### src/rtl/cpu_sequencer.sv
// Multi-cycle instruction sequencer for the 12-bit CPU: fetches over a REQ/VALID
// handshake, decodes into ALU function select and register addresses, handles JMP/HALT.
//
// state     | meaning
// ----------+---------------------------------------------------------
// IDLE      | after reset, waiting for run
// FETCH     | imem_req high, waiting for imem_valid to capture IR
// DECODE    | ALU op: latch fs/addresses; JMP: load PC; HALT: stop
// EXECUTE   | one cycle of ALU settling with fs/addresses stable
// WRITEBACK | wr_en pulse, PC+1, retire
// HALT      | halted high until run restarts from PC 0
module cpu_sequencer #(
  parameter int ADDR_W = 8,
  parameter int CNT_W  = 16
) (
  input  logic              clk,
  input  logic              reset_n,
  input  logic              run,
  output logic [ADDR_W-1:0] imem_addr,
  output logic              imem_req,
  input  logic              imem_valid,
  input  logic [11:0]       imem_data,
  output logic [2:0]        fs,
  output logic [2:0]        ra_addr,
  output logic [2:0]        rb_addr,
  output logic [2:0]        wr_addr,
  output logic              wr_en,
  output logic              busy,
  output logic              halted,
  output logic [CNT_W-1:0]  insn_count
);

  typedef enum logic [2:0] {
    S_IDLE, S_FETCH, S_DECODE, S_EXECUTE, S_WRITEBACK, S_HALT
  } state_t;

  state_t            state, state_nxt;
  logic [ADDR_W-1:0] pc;
  logic [11:0]       ir;
  logic [2:0]        op;
  logic              is_jmp, is_halt;
  logic [ADDR_W-1:0] jmp_target;
  logic [CNT_W-1:0]  count_inc;

  assign op        = ir[11:9];
  assign is_jmp    = (op == 3'b111) && !ir[8];
  assign is_halt   = (op == 3'b111) && ir[8];
  assign imem_addr = pc;
  assign count_inc = (insn_count == '1) ? insn_count : insn_count + CNT_W'(1);

  // Jump target is the low address bits of IR, zero-extended for wide PCs.
  generate
    if (ADDR_W > 8) begin : g_wide_pc
      assign jmp_target = {{(ADDR_W-8){1'b0}}, ir[7:0]};
    end else begin : g_narrow_pc
      assign jmp_target = ir[ADDR_W-1:0];
    end
  endgenerate

  always_ff @(posedge clk or negedge reset_n) begin
    if (!reset_n) state <= S_IDLE;
    else          state <= state_nxt;
  end

  always_comb begin
    state_nxt = state;
    case (state)
      S_IDLE:      if (run) state_nxt = S_FETCH;
      S_FETCH:     if (imem_valid) state_nxt = S_DECODE;
      S_DECODE: begin
        if (is_halt)     state_nxt = S_HALT;
        else if (is_jmp) state_nxt = S_FETCH;
        else             state_nxt = S_EXECUTE;
      end
      S_EXECUTE:   state_nxt = S_WRITEBACK;
      S_WRITEBACK: state_nxt = S_FETCH;
      S_HALT:      if (run) state_nxt = S_FETCH;
      default:     state_nxt = S_IDLE;
    endcase
  end

  always_comb begin
    imem_req = 1'b0;
    wr_en    = 1'b0;
    busy     = 1'b0;
    halted   = 1'b0;
    case (state)
      S_FETCH:     begin imem_req = 1'b1; busy = 1'b1; end
      S_DECODE:    busy = 1'b1;
      S_EXECUTE:   busy = 1'b1;
      S_WRITEBACK: begin wr_en = 1'b1; busy = 1'b1; end
      S_HALT:      halted = 1'b1;
      default:     ;
    endcase
  end

  always_ff @(posedge clk or negedge reset_n) begin
    if (!reset_n) begin
      pc         <= '0;
      ir         <= '0;
      fs         <= '0;
      ra_addr    <= '0;
      rb_addr    <= '0;
      wr_addr    <= '0;
      insn_count <= '0;
    end else begin
      case (state)
        S_IDLE, S_HALT: begin
          if (run) begin
            pc         <= '0;
            insn_count <= '0;
          end
        end
        S_FETCH: if (imem_valid) ir <= imem_data;
        S_DECODE: begin
          if (op != 3'b111) begin
            fs      <= op;
            ra_addr <= ir[5:3];
            rb_addr <= ir[2:0];
            wr_addr <= ir[8:6];
          end else begin
            insn_count <= count_inc;
            if (!ir[8]) pc <= jmp_target;
          end
        end
        S_WRITEBACK: begin
          pc         <= pc + ADDR_W'(1);
          insn_count <= count_inc;
        end
        default: ;
      endcase
    end
  end

endmodule

### config.mk
export PLATFORM = asap7
export DESIGN_NAME = cpu_sequencer
export DESIGN_NICKNAME = d
export VERILOG_FILES = /design/src/rtl/cpu_sequencer.sv
export SDC_FILE = /design/constraint.sdc
export NUM_CORES = 1
export LEC_CHECK = 0
export ABC_AREA = 1
export BUFFER_PORTS_ARGS = -buffer_cell BUFx2_ASAP7_75t_R
export CAP_MARGIN = 5
export CORE_MARGIN = 1
export CORE_UTILIZATION = 57
export CORNER = TC
export DETAILED_ROUTE_END_ITERATION = 12
export HOLD_SLACK_MARGIN = 15.0
export PLACE_DENSITY = 0.85
export SKIP_LAST_GASP = 1
export SLEW_MARGIN = 0
export SYNTH_ARGS = -nofsm -noshare
export SYNTH_HDL_FRONTEND = slang
export SYNTH_SLANG_ARGS = --single-unit
### constraint.sdc
# times in ps, capacitances in fF
create_clock -name clk -period 415 [get_ports clk]
set_input_delay 62.25 -clock clk [delete_from_list [all_inputs] [get_ports clk]]
set_output_delay 62.25 -clock clk [all_outputs]
set_load 10 [all_outputs]
==> flow_summary.json, run 1 <==
{
  "r2r_start": "state[2]",
  "synthFlopType": "DFFASRHQNx1",
  "initial_core_util": 0.5896,
  "gr-total-overflow": 0,
  "hold_class": "input port to flip-flop",
  "yosysTopAreaCell": "DFFASRHQNx1",
  "grt_pass1_vias": 3018,
  "drive_gt1_frac": 0.2125,
  "slowest_delay_ps": 91,
  "vias_per_cell": 6.149,
  "post-cts-setup-buffer-count": 0,
  "synthArstFlopShare": 1.000,
  "synth.avg_cell_area_sq_um": 0.1339,
  "finClkSkew_ps": 7.160,
  "cts.sinks": 51,
  "cts_resized": 0,
  "die-width_microns": 10.90,
  "cap_violations": 0,
  "grt_busiest_layer": "M2",
  "globalRoutem3Util": 0.1759,
  "synth_area_sq_um": 45.11,
  "synth_seq_cells": 51,
  "core_sq_um": 76.52,
  "synth.most_common_cell": "INVx1",
  "postCtsHoldBufs": 0,
  "powerDensity_nw_per_um2": 13510,
  "ctsHtreeMaxLevel": 2,
  "place_hpwl_microns": 623.4,
  "drt_iter0_drc": 60,
  "setup-violations-final": 0,
  "worstPathRequired_ps": 353,
  "antenna_left": 0,
  "status": "finished clean",
  "setup_tns_ps": 0,
  "grt_use_m2": 0.1762,
  "io_buffers": 55,
  "wl_per_cell_microns": 1.564,
  "synth_top_area_frac": 0.4286,
  "num_antenna_cells": 0,
  "maxSlewViolCount": 0,
  "final_hold_viol_count": 0,
  "std_cell_rows": 32,
  "synth.distinct_cells": 29,
  "final.min_clock_period_ps": 393.3,
  "root_buffer": "BUFx2",
  "clk_pin_slew_ps": 48,
  "cts_max_path_buffers": 2,
  "cp_cell_sequence": "INVx1 > NAND2x1 > INVx1 > BUFx3 > BUFx2",
  "place_area_sq_um": 52.72,
  "track_usage": 0.08295,
  "cp-startpoint": "state[2]",
  "clock.fmax_mhz": 2543,
  "insertion_delay_ps": 59,
  "finalNetCount": 463,
  "yosys-top-cells-count": "INVx1, DFFASRHQNx1, NAND2x1, NOR2x1, OAI21x1",
  "power.leakage_nw": 36.35,
  "gp_congestion": 0.5330,
  "worst_path_max_delay_cell": "DFFASRHQNx1",
  "rsz0062_at_grt": "false",
  "grt_max_degree": 52,
  "critPathMaxFanout": 6,
  "min-delay-start": "imem_data[5]",
  "grt_pass1_wl_microns": 1307,
  "worstMarginPinSlew_ps": 224.2,
  "dieArea_sq_um": 118.7,
  "critical_path_class": "flip-flop to primary output",
  "finalCritPeriodShare": 0.9477,
  "synthTopCellsByArea": "DFFASRHQNx1, OAI21x1, NAND2x1, NOR2x1, INVx1",
  "critPathArrivalTime_ps": 331,
  "synth-seq-area-share": 0.4286,
  "drt-pass1-iter-count": 2,
  "design_area_sq_um": 53.46,
  "die_y_microns": 10.90,
  "cts_made_buffers": 5,
  "ys_warn_count": 1,
  "cts_tree": "done",
  "worstSetupStartpointType": "flip-flop",
  "route.detailed.drc": 0,
  "ios": 56,
  "area_growth_pct": 18.52,
  "via_count": 3142,
  "ir_drop_mv": 4.223,
  "fin_util": 0.6987,
  "grt_use_m4": 0.02173,
  "wirelength_microns": 799,
  "relSlewSlack": 0.2994,
  "synthCells": 337,
  "cpMostUsedCell": "INVx1",
  "critPathCaptureType": "primary output"
}
==> cell families (layout without fill, tap and decap cells) <==
logic type	after synthesis	count (layout)	share of synthesized area
xor gates and xnor gates	8	8	0.02844
AOI/OAI and AO/OA	85	85	0.2043
buffers and inverters	68	128	0.07725
and+or+nand+nor	124	124	0.2605
other	1	51	0.0009696
DFF	51	51	0.4286
==> metrics by stage <==
| stage | std cells | hold slack, ps | total power [mW] | worst slack (ps) |
|---|---|---|---|---|
| 2_1_floorplan | 387 | 41.09 | 0.6074 | 40.68 |
| 3_3_place_gp | 501 | 70.01 | 0.6601 | 82.04 |
| 3_5_place_dp | 501 | 70.16 | 0.6651 | 73.53 |
| 4_1_cts | 508 | 16.32 | 0.7229 | 21.69 |
| 5_1_grt | 511 | 24.73 | 0.7474 | 7.050 |
| 6_report | 511 | 27.16 | 0.7224 | 21.71 |
==> registers in the layout, summed over array words and instances, names as in the netlist <==
register / count
insn_count: 16
ir: 12
imem_addr: 8
fs: 3
ra_addr: 3
rb_addr: 3
state: 3
wr_addr: 3
==> per-layer routing <==
layer | vias to the layer above | share of wire | routed length [microns]
M2 | 1708 | 0.35 | 280
M5 | 0 | 0.043 | 34
M1 | 1232 | - | -
M7 | - | 0 | 0
M6 | 0 | 0 | 0
M4 | 38 | 0.081 | 65
M3 | 164 | 0.52 | 418
==> cell type report <==
| type | instances | area (sq um) |
|---|---|---|
| inverters | 59 | 2.624 |
| fillers | 409 | 23.05 |
| clock inverters | 2 | 0.1604 |
| flip-flops and latches | 51 | 19.33 |
| well taps | 64 | 1.866 |
| clock buffers | 5 | 0.3645 |
| tie cells | 51 | 2.231 |
| repair buffers | 62 | 4.636 |
| multi-input cells | 217 | 22.25 |
==> final timing paths <==
| check | endpoint | slack, ps | depth (start not counted) |
|---|---|---|---|
| min in group asynchronous | imem_addr[0] | 41 | 1 |
| worst min-delay path | ir[5] | 27 | 3 |
| max in group asynchronous | rb_addr[0] | 325 | 1 |
| worst min register to register | imem_addr[1] | 68 | 1 |
| worst max register to register | imem_addr[3] | 69 | 9 |
| worst max-delay path | wr_en | 22 | 5 |
==> where the power goes <==
group,leakage [nW],internal (mW),switching [mW]
clock network,0.520,0.0147,0.0463
registers,8.05,0.182,0.0376
logic,27.8,0.131,0.311
total,36.4,0.328,0.395
==> critical path, delay by kind of cell (launching register included) <==
| kind | cells | cell delay, ps |
|---|---|---|
| buf+inv | 4 | 130 |
| simple gates | 1 | 49 |
| flops | 1 | 91 |
==> cells in the final DEF, fill, tap and decap left out <==
cell type    count
TIEHIx1         51
BUFx3            3
NAND2x2          2
NAND2x1         44
NOR2x1          42
XOR2x2           7
NOR2x2           3
OA22x2           2
NAND3x1          6
INVx4            2
AOI22x1          3
INVx3            1
OR3x1            4
OA21x2           3
DFFASRHQNx1     51
AOI21x1         12
OR4x1            1
AO32x1           2
OAI21x1         34
BUFx2           63
BUFx6f           1
INVx1           58
XNOR2x2          1
AND2x2           7
NOR3x1           2
AO22x1           1
AND4x1           1
AO21x1          28
AND3x1          12
(Power assumes the default switching activity.)
==> run 2, diff against run 1 <==
--- a/config.mk
+++ b/config.mk
@@ -6,7 +6,7 @@
 export NUM_CORES = 1
 export LEC_CHECK = 0
 export ABC_AREA = 1
-export BUFFER_PORTS_ARGS = -buffer_cell BUFx2_ASAP7_75t_R
+export BUFFER_PORTS_ARGS = -buffer_cell BUFx4_ASAP7_75t_R
 export CAP_MARGIN = 5
 export CORE_MARGIN = 1
 export CORE_UTILIZATION = 57
==> run 2 against run 1 <==
- fmax decreased by 0.26%
- utilization increased by 1.8 points
- flip-flop and latch count unchanged
- clock-buffer cell count unchanged
- sequential share of layout area decreased by 0.91 points
- global-route usage increased by 0.099 points
- hold slack got worse by 14 ps
- power increased by 2.7%
- first-iteration DRC count decreased by 3.3%
- critical path type unchanged
- critical endpoint is now busy
- largest cell class unchanged
- largest power group unchanged
==> flow_summary.json, run 2 (same netlist as run 1, synthesis figures left out) <==
{
  "status": "finished clean",
  "gp_congestion": 0.5272,
  "area_growth_pct": 21.59,
  "finalNetCount": 460,
  "power.leakage_nw": 40.06,
  "mostFrequentLayoutCell": "INVx1",
  "final.min_clock_period_ps": 394.3,
  "route.detailed.drc": 0,
  "critPathCaptureType": "primary output",
  "cpMostUsedCell": "INVx1",
  "insertion_delay_ps": 57,
  "post-cts-setup-buffer-count": 0,
  "cts_made_buffers": 5,
  "std_cell_rows": 32,
  "setup-violations-final": 0,
  "drt-pass1-iter-count": 3,
  "worstMarginPinSlew_ps": 150.4,
  "via_count": 3100,
  "worstSetupStartpointType": "flip-flop",
  "fin_total_pwr_mw": 0.7421,
  "worstPathRequired_ps": 353,
  "critPathArrivalTime_ps": 332,
  "cts_tree": "done",
  "cp_cell_sequence": "INVx1 > NAND2x1 > INVx1 > OR3x1 > BUFx4",
  "grt_pass1_vias": 2995,
  "cts.sinks": 51,
  "cap_violations": 0,
  "slowest_delay_ps": 92,
  "initial_core_util": 0.5896,
  "root_buffer": "BUFx2",
  "clock.fmax_mhz": 2536,
  "final_cell_mix": "INVx1, BUFx4, DFFASRHQNx1, TIEHIx1, NAND2x1",
  "core_sq_um": 76.52,
  "reg2reg_slack_ps": 54,
  "grt_pass1_wl_microns": 1321,
  "finClkSkew_ps": 5.372,
  "rsz0062_at_grt": "false",
  "worst_path_max_delay_cell": "DFFASRHQNx1",
  "grt_max_degree": 52,
  "io_buffers": 55,
  "critical_path_class": "flip-flop to primary output",
  "drive_gt1_frac": 0.2072,
  "antenna_left": 0,
  "final_hold_viol_count": 0,
  "drt_iter0_drc": 58,
  "maxSlewViolCount": 0,
  "regMostFlops": "insn_count",
  "wl_per_cell_microns": 1.547,
  "critPathMaxFanout": 6,
  "ctsHtreeMaxLevel": 2,
  "setup_tns_ps": 0,
  "wl_m4_microns": 69,
  "postCtsHoldBufs": 0,
  "finalCritPeriodShare": 0.9502,
  "cts_resized": 0,
  "wl_m3_microns": 401,
  "num_antenna_cells": 0,
  "vias_per_cell": 6.102,
  "place_hpwl_microns": 631.4,
  "clk_pin_slew_ps": 46,
  "wirelength_microns": 786,
  "hold_class": "input port to async pin",
  "track_usage": 0.08394,
  "powerDensity_nw_per_um2": 13530,
  "die-width_microns": 10.90,
  "largest_reg_flops": 16,
  "gr-total-overflow": 0,
  "ios": 56,
  "drt-m2-wl_microns": 282,
  "ir_drop_mv": 5.031,
  "relSlewSlack": 0.5299,
  "final.fill_count": 414,
  "cts_max_path_buffers": 2,
  "die_y_microns": 10.90,
  "dieArea_sq_um": 118.7
}
-- run 2: report_power, final --
part,internal (mW),switching [mW]
clock network,0.0147,0.0464
registers,0.182,0.0371
logic,0.151,0.310
total,0.348,0.394
-- run 2: path summary, 6_finish.rpt --
kind                       depth (start not counted)             to    startpoint
setup / recovery                                   5           busy      state[2]
hold / removal                                     1   imem_addr[5]       reset_n
setup reg to reg                                   9   imem_addr[2]      state[2]
hold reg to reg                                    1   imem_addr[1]  imem_addr[1]
max in group asynchronous                          1  insn_count[5]       reset_n
min in group clk                                   2          ir[2]  imem_data[2]
-- run 2: through the flow --
| step | setup slack [ps] | area, sq um | std cells | utilization | hold WS (ps) |
|---|---|---|---|---|---|
| after floorplan | 40.68 | 47.30 | 387 | - | 41.09 |
| after global placement | 66.37 | 54.33 | 501 | 0.7100 | 69.69 |
| after detailed placement | 60.74 | 54.33 | 501 | 0.7100 | 70.35 |
| after CTS | 20.46 | 54.85 | 508 | 0.7168 | 19.97 |
| after global routing | 7.169 | 54.85 | 508 | 0.7168 | 15.66 |
| final | 20.69 | 54.85 | 508 | 0.7168 | 12.88 |
-- run 2: metal layers --
metal,GRT usage,part of all wire
M3,0.1743,0.51
M4,0.02608,0.088
M2,0.1805,0.36
M7,0,0
M6,0,0
M5,0.02847,0.042
-- run 2: final cells by class --
cell class / instances / area [sq um] / share of cell area
multi-input combinational: 217 / 22.25 / 0.4056
sequential: 51 / 19.33 / 0.3525
timing repair buffer: 59 / 6.022 / 0.1098
inverter: 59 / 2.624 / 0.04785
tie: 51 / 2.231 / 0.04067
tap: 64 / 1.866 / 0.03402
clock buffer: 5 / 0.3645 / 0.006645
clock inverter: 2 / 0.1604 / 0.002924
-- run 2: worst max-delay path, delay by kind of cell (launching register included) --
kind	cells	cell delay [ps]
flops	1	92
buf+inv	3	99
simple gates	2	81
